[src/rtl/screen_scanner.sv]
// screen_scanner: raster scan-out timing, blanked RGB pipeline and frame/vblank ticks.
// Counters step on a divided pixel enable; video outputs lag the counters by one pixel.
module screen_scanner #(
    parameter int SCR_W   = 400,
    parameter int SCR_H   = 700,
    parameter int H_FP    = 16,
    parameter int H_SYNC  = 48,
    parameter int H_BP    = 40,
    parameter int V_FP    = 3,
    parameter int V_SYNC  = 4,
    parameter int V_BP    = 13,
    parameter int CLK_DIV = 2
) (
    input  logic        clk,
    input  logic        reset,
    input  logic        run,
    input  logic [23:0] rgb_in,
    output logic [9:0]  pix_x,
    output logic [9:0]  pix_y,
    output logic [23:0] rgb_out,
    output logic        de,
    output logic        hsync,
    output logic        vsync,
    output logic        frame_start,
    output logic        vblank_tick
);
    localparam int H_TOTAL = SCR_W + H_FP + H_SYNC + H_BP;
    localparam int V_TOTAL = SCR_H + V_FP + V_SYNC + V_BP;
    localparam int DW      = CLK_DIV > 1 ? $clog2(CLK_DIV) : 1;

    logic [DW-1:0] div_cnt;
    logic          pix_en, active, x_last, y_last, hs_on, vs_on;

    assign pix_en = run && div_cnt == DW'(CLK_DIV - 1);
    assign active = pix_x < 10'(SCR_W) && pix_y < 10'(SCR_H);
    assign x_last = pix_x == 10'(H_TOTAL - 1);
    assign y_last = pix_y == 10'(V_TOTAL - 1);
    assign hs_on  = pix_x >= 10'(SCR_W + H_FP) && pix_x <= 10'(SCR_W + H_FP + H_SYNC - 1);
    assign vs_on  = pix_y >= 10'(SCR_H + V_FP) && pix_y <= 10'(SCR_H + V_FP + V_SYNC - 1);

    always_ff @(posedge clk or negedge reset) begin
        if (!reset) begin
            div_cnt     <= '0;
            pix_x       <= '0;
            pix_y       <= '0;
            rgb_out     <= '0;
            de          <= 1'b0;
            hsync       <= 1'b1;
            vsync       <= 1'b1;
            frame_start <= 1'b0;
            vblank_tick <= 1'b0;
        end else if (!run) begin
            div_cnt     <= '0;
            pix_x       <= '0;
            pix_y       <= '0;
            rgb_out     <= '0;
            de          <= 1'b0;
            hsync       <= 1'b1;
            vsync       <= 1'b1;
            frame_start <= 1'b0;
            vblank_tick <= 1'b0;
        end else begin
            div_cnt     <= pix_en ? '0 : DW'(div_cnt + 1'b1);
            frame_start <= pix_en && pix_x == '0 && pix_y == '0;
            // last pixel of the last visible line: the next line is the first blank one
            vblank_tick <= pix_en && x_last && pix_y == 10'(SCR_H - 1);
            if (pix_en) begin
                pix_x   <= x_last ? '0 : pix_x + 10'd1;
                if (x_last)
                    pix_y <= y_last ? '0 : pix_y + 10'd1;
                de      <= active;
                rgb_out <= active ? rgb_in : 24'h0;
                hsync   <= !hs_on;
                vsync   <= !vs_on;
            end
        end
    end
endmodule
[config.mk]
export PLATFORM = asap7
export DESIGN_NAME = screen_scanner
export DESIGN_NICKNAME = d
export VERILOG_FILES = /design/src/rtl/screen_scanner.sv
export SDC_FILE = /design/constraint.sdc
export NUM_CORES = 1
export LEC_CHECK = 0
export BUFFER_PORTS_ARGS = -buffer_cell BUFx4_ASAP7_75t_R
export CAP_MARGIN = 20
export CORE_ASPECT_RATIO = 0.6
export CORE_MARGIN = 2.5
export CORE_UTILIZATION = 54
export CORNER = BC
export CTS_CLUSTER_SIZE = 8
export DETAILED_ROUTE_END_ITERATION = 12
export GPL_TIMING_DRIVEN = 0
export PLACE_DENSITY = 0.81
export SYNTH_ARGS = -nofsm -noshare
export SYNTH_HDL_FRONTEND = slang
export SYNTH_SLANG_ARGS = --single-unit
export TNS_END_PERCENT = 1
[constraint.sdc]
# times in ps, capacitances in fF
create_clock -name clk -period 240 [get_ports clk]
set_clock_uncertainty 5 [all_clocks]
set_input_delay 48 -clock clk [delete_from_list [all_inputs] [get_ports clk]]
set_output_delay 48 -clock clk [all_outputs]
set_load 2 [all_outputs]
### Word level (Yosys, flattened, before mapping)

Cells that the tools add are included.

| storage, ports and cells | value |
|---|---|
| flip-flop bits (word level) | 50 |
| logic and storage cells | 56 |

| operators by class | value |
|---|---|
| reduce and logical (&&, ||, !) cells | 13 |
| equal/unequal tests | 5 |
| muxes and demuxes | 20 |
| $add $sub $neg | 3 |
| order comparisons | 6 |

Operators with widths:

| operator | count |
|---|---|
| 2-to-1 mux 24 bit | 3 |
| 2-to-1 mux 10 bit | 7 |
| adder 10 x 1 -> 10 bit (second input constant) | 2 |
| == test 10 bit (second input constant) | 2 |
| zero test 10 bit | 2 |
| == test 10 x 9 -> 1 bit (second input constant) | 1 |
| >= comparator 10 bit (second input constant) | 1 |
| >= comparator 10 x 9 -> 1 bit (second input constant) | 1 |
| less-or-equal comparator 10 bit (second input constant) | 1 |
| less-or-equal comparator 10 x 9 -> 1 bit (second input constant) | 1 |
| < comparator 10 bit (second input constant) | 1 |
| < comparator 10 x 9 -> 1 bit (second input constant) | 1 |
| 2-to-1 mux 1 bit | 10 |
| logical AND 1 bit | 8 |
| != test 2 x 1 -> 1 bit (second input constant) | 2 |
| zero test 1 bit | 2 |
| AND reduction 2 bit | 1 |
| adder 1 bit (second input constant) | 1 |

### Longest topological paths before layout

Gate-level depths: netlist of the first run.

| logic depth | value |
|---|---|
| depth after elaboration | 5 |
| gate-level depth with buffers | 6 |
| mapped depth without buffers | 4 |

### Worst setup path after synthesis of the first run

OpenSTA, ideal clock, no wires.

| timing | value |
|---|---|
| kind | register to register |
| start | register pix_x[1] |
| end | register pix_y[1] |
| period minus slack after synthesis | 196.7 ps |
| slack | 43.3 ps |
| arrival | 176.6 ps |
| library setup time | 15.1 ps |
| data required time | 219.9 ps |
| stages on the path, launching flop included | 6 |
| path buffers | 1 |
| cell sequence | DFFASRHQNx1 OR4x1 OR4x1 BUFx3 OA31x2 NOR3x1 |

| on the way | value |
|---|---|
| longest elaborated chain between the ends | 3 |

RTL lines:

| element | RTL line | text |
|---|---|---|
| start, declared | 18 | `output logic [9:0] pix_x,` |
| start signal, assigned | 68 | `pix_x <= x_last ? '0 : pix_x + 10'd1;` |
| == test 10 x 9 -> 1 bit | 36 | `assign x_last = pix_x == 10'(H_TOTAL - 1);` |
| != test 2 x 1 -> 1 bit (no source line) | - |  |
| AND reduction 2 bit (no source line) | - |  |
| end signal, assigned | 70 | `pix_y <= y_last ? '0 : pix_y + 10'd1;` |
| end, declared | 19 | `output logic [9:0] pix_y,` |

Every way passes these cells.
A chain may end at the register's enable or synchronous reset.

### Worst setup path after layout of the first run

| timing | value |
|---|---|
| start | register pix_y[4] |
| end | register rgb_out[9] |

| on the way | value |
|---|---|
| longest elaborated chain between the ends | 5 |

RTL lines:

| element | RTL line | text |
|---|---|---|
| < comparator 10 bit | 35 | `assign active = pix_x < 10'(SCR_W) && pix_y < 10'(SCR_H);` |
| logical AND 1 bit | 35 |  |
| 2-to-1 mux 24 bit | 72 | `rgb_out <= active ? rgb_in : 24'h0;` |
| 2-to-1 mux 24 bit | 67 | `if (pix_en) begin` |
| 2-to-1 mux 24 bit | 52 | `end else if (!run) begin` |
| end signal, assigned | 72 |  |
| end, declared | 20 | `output logic [23:0] rgb_out,` |

Every way passes these cells. The select of a mux whose other input is x is not followed.

==> impl_metrics.ini, run 1 <==
[timing]
hold_viol_final = 0
final.period_utilization_pct = 91.9
tightest_slew_ps = 106
tns_ps = 0
fmax_mhz = 4530
finalSetupViolations = 0
rsz0062_at_grt = false
min_period_ps = 221
drv_slew = 0
slew_headroom_pct = 66.8
finalWorstSetupSlack_ps = 19.5

[synthesis]
ys_seq_elements = 50
synth-main-ff-cell = DFFASRHQNx1
synth_comb_area_leader = simple AND/OR/NAND/NOR gates
netlist.area_leader.share_pct = 48.3
yosys.cell_types.count = 30
synth.area.top_cells = DFFASRHQNx1 (48%), AO32x1 (7.1%), INVx1 (5.7%)
synth_most_common_cell = INVx1
yosysWarnings = 1
seq_area_frac_synth_pct = 48.3
synth-xor-area-share_pct = 1.63
synth_fa_ha_area_share_pct = 0
syn_area_per_cell_um2 = 0.148
synth_area_um2 = 39.3
yosys.area.top_type = DFFASRHQNx1
async_reset_ff_share_pct = 100
synth-compound-area-share_pct = 19.3
synth_commonest_cells = INVx1 (51), DFFASRHQNx1 (50), AO32x1 (24)
synth_cells = 265
synth-simple-area-share_pct = 20.0

[worst_hold_path]
hold_class = input pin to async pin

[floorplan]
die_h_um = 11.6
core-area_um2 = 68.1
core.rowCount = 23
initial_utilization_pct = 57.7
die_w_um = 16.0
io-pin-count = 76
dieArea_um2 = 186

[setup_path]
worst-setup-path-type = flop to flop
cp_max_fo = 10
path_common_cell = BUFx6f
cp.buffers_inverters = 2
required_ps = 275
path_cells = OR2x2 > BUFx6f > OR4x1 > OA211x2 > BUFx6f > AO32x1
slowest_stage = DFFASRHQNx1
end_kind = flop
worstPathArrival_ps = 255
max_stage_delay_ps = 62
start_kind = flop
critPathTopFamily = flip-flops

[job]
drv_cap = 0

[layout]
antenna_cells = 0
fillers = 346
area_delta_synth_final_pct = 30.9
drive_above_1_share_pct = 37.0
final_nets = 423

[clock_network]
clkLatencyLatePin_ps = 45
path_clk_slew_ps = 23
max-clock-path-buffers = 2
cts-hold-fix-buffers = 0
htreeDepth = 2
post-cts-setup-buffers = 0
cts_num_sinks = 50
cts_resized = 0
cts_tree = built
clock-root-buffer = BUFx4
cts_buffers = 5

[place]
gp_congestion = 0.559
post-dp-hpwl_um = 797
portBuffers = 75
dpl_worst_slack_ps = 23.2

[power_and_ir_drop]
powerDensity_nw_per_um2 = 9410
ir_worst_vdd_uv = 7410
p_leak_nw = 25.9

[route]
wl_m2_um = 359
drt-total-wl_um = 1010
detailedRoute.firstIterationViolations = 114
viasPerCell = 7.28
route.detailed.drc = 0
first_pass_iters = 4
route.vias.total = 3223
wire_per_inst_um = 2.28
m4WireLength_um = 163
wl_m3_um = 428
antenna_left = 0

[global_routing]
grt_max_degree = 51
grt_pass1_wl_um = 1550
grt_pass1_vias = 2822
track_usage_pct = 6.43
overflow = 0

[status]
outcome = finished clean
path summary, 6_finish.rpt:
kind                                      start                      end  slack (ps)  cells after the start
min                                       reset  rgb_out[22]$_DFFE_PN0P_           7                      1
min reg2reg                   vsync$_DFFE_PN1P_        vsync$_DFFE_PN1P_          34                      1
max                        pix_y[4]$_DFFE_PN0P_   rgb_out[9]$_DFFE_PN0P_          19                      6
max reg2reg                pix_y[4]$_DFFE_PN0P_   rgb_out[9]$_DFFE_PN0P_          19                      6
min in group clk                     rgb_in[22]  rgb_out[22]$_DFFE_PN0P_          13                      2
max in group asynchronous                 reset        hsync$_DFFE_PN1P_         173                      1
flip-flops by register name, summed over array words and instances (netlist names):
register     count
rgb_out         24
pix_x           10
pix_y           10
de               1
div_cnt          1
frame_start      1
hsync            1
vblank_tick      1
vsync            1
placed cells by master (no fill, tap or decap), drive strengths merged, types with 2 or more instances in the layout:
cell type	n
AND5	9
AO21	2
NOR2	4
OA21	11
OR2	6
AOI22	2
OA211	2
XNOR2	3
NOR3	5
AND2	8
INV	54
OA31	10
AO32	24
AND3	10
OR3	14
OR4	8
OAI21	4
AND4	7
NAND2	5
OR5	3
DFFASRHQN	50
TIEHI	50
BUF	102
stage by stage:
step	hold WS [ps]	instances	util (%)	power (mW)	area (um^2)
final	7.00	443	75.5	0.484	51.4
after global routing	9.36	443	75.5	0.499	51.4
after CTS	13.0	443	75.5	0.485	51.4
after detailed placement	33.7	435	74.0	0.317	50.4
after global placement	33.4	435	74.0	0.316	50.4
after floorplan	17.2	314	-	0.270	41.4
per-layer routing:
layer	GRT usage, %	part of all wire [%]
M7	0	0
M4	2.97	16
M5	2.33	5.6
M3	11.2	42
M6	0	0
M2	15.1	36
kinds of logic (layout without fill, tap and decap cells):
family,count (synthesis),count (layout)
AND/OR/NAND/NOR,79,79
XOR/XNOR,4,4
AO/OA/AOI/OAI,57,57
flip-flops,50,50
buffers and inverters,74,157
other,1,50
layout make-up:
cell class | instances | area (um^2) | area share [%]
sequential | 50 | 19.0 | 36.9
multi-input combinational | 140 | 16.1 | 31.2
timing repair buffer | 75 | 7.65 | 14.9
inverter | 52 | 2.29 | 4.45
tie | 50 | 2.19 | 4.25
buffer | 22 | 1.92 | 3.74
tap | 46 | 1.34 | 2.61
clock buffer | 5 | 0.510 | 0.993
clock inverter | 3 | 0.496 | 0.964
where the power goes:
part           total (mW)  internal [mW]  switching (mW)
combinational       0.101         0.0496          0.0510
clock               0.173         0.0604           0.112
sequential          0.210          0.205         0.00481
total               0.484          0.315           0.168
Note: power is estimated with default switching activity, not from simulation.
==> inputs of run 2 (changes only) <==
--- a/config.mk
+++ b/config.mk
@@ -5,16 +5,17 @@
 export SDC_FILE = /design/constraint.sdc
 export NUM_CORES = 1
 export LEC_CHECK = 0
+export ABC_AREA = 1
 export BUFFER_PORTS_ARGS = -buffer_cell BUFx4_ASAP7_75t_R
 export CAP_MARGIN = 20
 export CORE_ASPECT_RATIO = 0.6
 export CORE_MARGIN = 2.5
-export CORE_UTILIZATION = 54
+export CORE_UTILIZATION = 55
 export CORNER = BC
 export CTS_CLUSTER_SIZE = 8
 export DETAILED_ROUTE_END_ITERATION = 12
 export GPL_TIMING_DRIVEN = 0
-export PLACE_DENSITY = 0.81
+export PLACE_DENSITY = 0.82
 export SYNTH_ARGS = -nofsm -noshare
 export SYNTH_HDL_FRONTEND = slang
 export SYNTH_SLANG_ARGS = --single-unit
==> impl_metrics.ini, run 2 <==
[layout]
antenna_cells = 0
regArea_um2 = 19.0
largestRegisters = rgb_out (24), pix_x (10), pix_y (10)
area_delta_synth_final_pct = 28.1
fillers = 389
drive_above_1_share_pct = 27.2
design_area_um2 = 54.6
final_common_cell = INVx1
largest_reg_flops = 24
regMostFlops = rgb_out
final_cell_mix = INVx1 (81), BUFx4 (79), DFFASRHQNx1 (50), TIEHIx1 (50), NAND2x1 (41)
stdcell_count = 504
final_nets = 482
multi_input_area_um2 = 18.6

[clock_network]
clkLatencyLatePin_ps = 44
cts_num_sinks = 50
clock-root-buffer = BUFx4
cts-hold-fix-buffers = 0
cts_resized = 0
cts_tree = built
path_clk_slew_ps = 23
post-cts-setup-buffers = 0
max-clock-path-buffers = 2
cts_buffers = 5
htreeDepth = 2

[power_and_ir_drop]
ir_worst_vdd_uv = 6510
seq_power_share_pct = 40.5
power_uw = 594
comb_power_share_pct = 28.6
p_sw_uw = 218
internal_power_uw = 376
swShare_pct = 36.7
powerDensity_nw_per_um2 = 10900
power_frac_clock_pct = 30.9
p_leak_nw = 27.7

[global_routing]
track_usage_pct = 6.01
use_m2_pct = 14.2
gr-usage-m3_pct = 10.6
grt.m4_usage_pct = 3.03
busiest_layer = M2
grt_pass1_vias = 2785
grt_max_degree = 51
grt_pass1_wl_um = 1480
overflow = 0

[timing]
min_period_ps = 215
drv_slew = 0
rsz0062_at_grt = false
fmax_mhz = 4640
tightest_slew_ps = 103
final.period_utilization_pct = 89.7
finalWorstSetupSlack_ps = 24.7
hold_viol_final = 0
slew_headroom_pct = 68.0
finalSetupViolations = 0
tns_ps = 0

[route]
drt-total-wl_um = 954
first_pass_iters = 4
route.vias.total = 3098
detailedRoute.firstIterationViolations = 89
route.detailed.drc = 0
wire_per_inst_um = 1.89
antenna_left = 0
viasPerCell = 6.15

[synthesis]
ys_seq_elements = 50
synth-main-ff-cell = DFFASRHQNx1
syn_area_per_cell_um2 = 0.131
yosysWarnings = 1
synth_cells = 325
synth.area.top_cells = DFFASRHQNx1 (44%), OAI21x1 (9.6%), NAND2x1 (8.4%)
synth_area_um2 = 42.6
netlist.area_leader.share_pct = 44.5
seq_area_frac_synth_pct = 44.5
synth_commonest_cells = INVx1 (81), DFFASRHQNx1 (50), NAND2x1 (41)
yosys.cell_types.count = 30
yosys.area.top_type = DFFASRHQNx1
synth_most_common_cell = INVx1
async_reset_ff_share_pct = 100

[floorplan]
initial_utilization_pct = 58.3
die_h_um = 11.8
core.rowCount = 24
io-pin-count = 76
die_w_um = 16.4
dieArea_um2 = 193
core-area_um2 = 73.1

[setup_path]
worstPathArrival_ps = 241
start_kind = flop
required_ps = 266
cp_max_fo = 10
reg2reg_to = pix_y[7]$_DFFE_PN0P_
rrSetupSlack_ps = 25
reg2regPathDepth = 6
r2r-start = pix_x[0]$_DFFE_PN0P_
end_kind = flop
worst-setup-path-type = flop to flop

[place]
portBuffers = 74
dpl_worst_slack_ps = 31.0
placed_area_um2 = 53.7
post-dp-hpwl_um = 785
gp_congestion = 0.540
dp.cells = 496

[worst_hold_path]
hold_class = input pin to async pin

[status]
outcome = finished clean

[job]
drv_cap = 0
run 2: cell types whose count changed in the layout (fill, tap and decap cells not counted), sizes merged, moves of 7 or more:
cell	previous run	this run
INV	54	92
NAND2	5	43
OAI21	4	35
NOR2	4	32
AO32	24	1
BUF	102	88
OR3	14	1
OA31	10	0
AND5	9	0
AOI21	1	9
AO21	2	9
NAND3	0	7
OR4	8	1
run 2: stage by stage:
| step | utilization, % | hold WS, ps |
|---|---|---|
| finish | 74.6 | 9.00 |
| global route | 74.6 | 9.12 |
| CTS | 74.6 | 10.7 |
| detailed placement | 73.4 | 33.5 |
| global placement | 73.4 | 32.9 |
| floorplan | - | 17.2 |
run 2: worst max-delay path, stage by stage, from the launching register on:
cell	delay (ps)
DFFASRHQNx1	63
NOR3x1	30
NAND2x1	13
OAI21x1	37
BUFx6f	27
AOI21x1	12
NOR2x2	8
run 2: routing by layer:
layer | wire length [um] | part of all wire, %
M2 | 371 | 39
M3 | 409 | 43
M4 | 132 | 14
M5 | 41 | 4.3
M6 | 0 | 0
M7 | 0 | 0
run 2: logic make-up after synthesis:
kind of cell | count (synthesis) | synth area share, %
simple gates | 109 | 25.3
flops | 50 | 44.5
buf+inv | 98 | 11.9
compound gates | 64 | 17.1
other cells | 1 | 0.103
xor+xnor | 3 | 1.13
run 2: power groups by stage:
stage | combinational (mW) | clock, mW | sequential (mW)
after floorplan | 0.107 | 0 | 0.244
after global placement | 0.169 | 0 | 0.247
after detailed placement | 0.170 | 0 | 0.247
after CTS | 0.171 | 0.185 | 0.240
after global routing | 0.178 | 0.193 | 0.242
final | 0.170 | 0.184 | 0.240
run 2: cell type report:
class                   count  share of cell area, %
flip-flops and latches     50                   34.7
multi-input cells         176                   34.0
repair buffers             74                   13.8
inverters                  90                   7.61
tie cells                  50                   4.01
well taps                  48                   2.56
plain buffers               8                   1.66
clock buffers               6                   1.26
clock inverters             2                  0.347
run 2: worst max path at each step:
stage	from	to	slack (ps)	cells after the start
finish	pix_x[0]$_DFFE_PN0P_	pix_y[7]$_DFFE_PN0P_	25	6
global route	pix_x[0]$_DFFE_PN0P_	pix_y[7]$_DFFE_PN0P_	19	6
CTS	pix_x[0]$_DFFE_PN0P_	pix_y[7]$_DFFE_PN0P_	27	6
detailed placement	pix_x[0]$_DFFE_PN0P_	pix_y[7]$_DFFE_PN0P_	31	6
global placement	pix_x[0]$_DFFE_PN0P_	pix_y[7]$_DFFE_PN0P_	31	6
floorplan	pix_x[4]$_DFFE_PN0P_	pix_y[7]$_DFFE_PN0P_	51	8
==> inputs of run 3 (changes only) <==
==> constraint.sdc (replaced) <==
# times in ps, capacitances in fF
create_clock -name clk -period 240 [get_ports clk]
set_clock_uncertainty 5 [all_clocks]
set_input_delay 36 -clock clk [delete_from_list [all_inputs] [get_ports clk]]
set_output_delay 36 -clock clk [all_outputs]
set_load 2 [all_outputs]
==> impl_metrics.ini, run 3 (synthesis results as in run 2) <==
[clock_network]
cts_tree = built
htreeDepth = 2
cts_resized = 0
clkLatencyLatePin_ps = 44
path_clk_slew_ps = 22
clock-root-buffer = BUFx4
max-clock-path-buffers = 2
cts_num_sinks = 50
cts_buffers = 5

[route]
wire_per_inst_um = 1.87
antenna_left = 0
viasPerCell = 6.09
drt-total-wl_um = 961
first_pass_iters = 4
route.vias.total = 3123
detailedRoute.firstIterationViolations = 90
route.detailed.drc = 0

[place]
portBuffers = 74
gp_congestion = 0.540
dp.cells = 496
post-dp-hpwl_um = 785

[power_and_ir_drop]
ir_worst_vdd_uv = 6510
internal_power_uw = 378
p_sw_uw = 219
swShare_pct = 36.7
comb_power_share_pct = 28.9
power_uw = 597
seq_power_share_pct = 40.3
power_frac_clock_pct = 30.8
powerDensity_nw_per_um2 = 10800
p_leak_nw = 28.1

[global_routing]
use_m2_pct = 14.2
overflow = 0
busiest_layer = M2
grt_pass1_wl_um = 1480
grt.m4_usage_pct = 3.03
track_usage_pct = 6.02
grt_max_degree = 51
grt_pass1_vias = 2788
gr-usage-m3_pct = 10.6

[setup_path]
startpoint = pix_x[0]$_DFFE_PN0P_
reg2regPathDepth = 6
crit_end = pix_y[7]$_DFFE_PN0P_
critPathTopFamily = flip-flops
max_stage_delay_ps = 63
cp.buffers_inverters = 1
path_cells = NOR3x1 > NAND2x1 > OAI21x1 > BUFx6f > AOI21x1 > NOR2x2
reg2reg_to = pix_y[7]$_DFFE_PN0P_
worst-setup-path-type = flop to flop
cp.depth = 6
required_ps = 266
rrSetupSlack_ps = 24
r2r-start = pix_x[0]$_DFFE_PN0P_
start_kind = flop
cp_max_fo = 10
slowest_stage = DFFASRHQNx1
end_kind = flop
worstPathArrival_ps = 243

[timing]
slew_headroom_pct = 63.0
finalSetupViolations = 0
tns_ps = 0
drv_slew = 0
hold_viol_final = 0
fmax_mhz = 4630
rsz0062_at_grt = false
tightest_slew_ps = 118
min_period_ps = 216
final.period_utilization_pct = 90.0

[layout]
regArea_um2 = 19.0
largestRegisters = rgb_out (24), pix_x (10), pix_y (10)
final_nets = 491
stdcell_count = 513
final_cell_mix = INVx1 (81), BUFx4 (79), DFFASRHQNx1 (50), TIEHIx1 (50), NAND2x1 (41)
largest_reg_flops = 24
regMostFlops = rgb_out
drive_above_1_share_pct = 28.6
final_common_cell = INVx1
multi_input_area_um2 = 18.6
area_delta_synth_final_pct = 29.6
fillers = 385
antenna_cells = 0

[worst_hold_path]
hold_class = input pin to flop

[floorplan]
die_h_um = 11.8
core-area_um2 = 73.1
core.rowCount = 24
initial_utilization_pct = 58.3
io-pin-count = 76
dieArea_um2 = 193
die_w_um = 16.4

[job]
drv_cap = 0

[status]
outcome = finished clean
## run 3: through the flow
stage               setup WS, ps  hold slack [ps]  utilization (%)  instance area (um^2)
finish                      23.9             1.26             75.5                  55.2
global route                18.5            0.147             75.5                  55.2
CTS                         27.0            0.203             74.7                  54.7
detailed placement          31.0             33.5             73.4                  53.7
global placement            31.4             32.9             73.4                  53.7
floorplan                   51.1             5.21                -                  44.8
## run 3: power by group through the flow
stage	registers, mW	logic (mW)	clock network (mW)
floorplan	0.244	0.107	0
global placement	0.247	0.169	0
detailed placement	0.247	0.170	0
CTS	0.240	0.172	0.185
global route	0.242	0.182	0.193
finish	0.241	0.173	0.184
## run 3: worst min path at each step
stage | to | slack, ps | depth (start not counted) | startpoint
after floorplan | hsync$_DFFE_PN1P_ | 5 | 0 | reset
after global placement | de$_DFFE_PN0P_ | 33 | 1 | de$_DFFE_PN0P_
after detailed placement | de$_DFFE_PN0P_ | 34 | 1 | de$_DFFE_PN0P_
after CTS | rgb_out[22]$_DFFE_PN0P_ | 0.2 | 3 | rgb_in[22]
after global routing | rgb_out[21]$_DFFE_PN0P_ | 0.1 | 3 | rgb_in[21]
final | rgb_out[9]$_DFFE_PN0P_ | 1 | 3 | rgb_in[9]
## run 3: per-layer routing
layer / wire length, um / part of all wire (%) / vias to the layer above
M1: - / - / 1202
M5: 43 / 4.5 / 0
M7: 0 / 0 / -
M6: 0 / 0 / 0
M3: 406 / 42 / 218
M2: 379 / 39 / 1654
M4: 132 / 14 / 49
## run 3: cell type report
class | count | area share (%)
buffer | 8 | 1.64
clock buffer | 6 | 1.24
clock inverter | 2 | 0.343
inverter | 90 | 7.52
multi-input combinational | 176 | 33.6
sequential | 50 | 34.3
tap | 48 | 2.53
tie | 50 | 3.96
timing repair buffer | 83 | 14.9
## run 3: what timing repair did
| action | in CTS | in global routing |
|---|---|---|
| endpoints found under the hold margin | 3 | 11 |
| setup buffers | 0 | 0 |
| hold buffers | 1 | 8 |
## run 3: tightest hold or removal path: cells and delay by family
kind	cells	cell delay [ps]
buffers and inverters	2	22
AO/OA/AOI/OAI	1	6
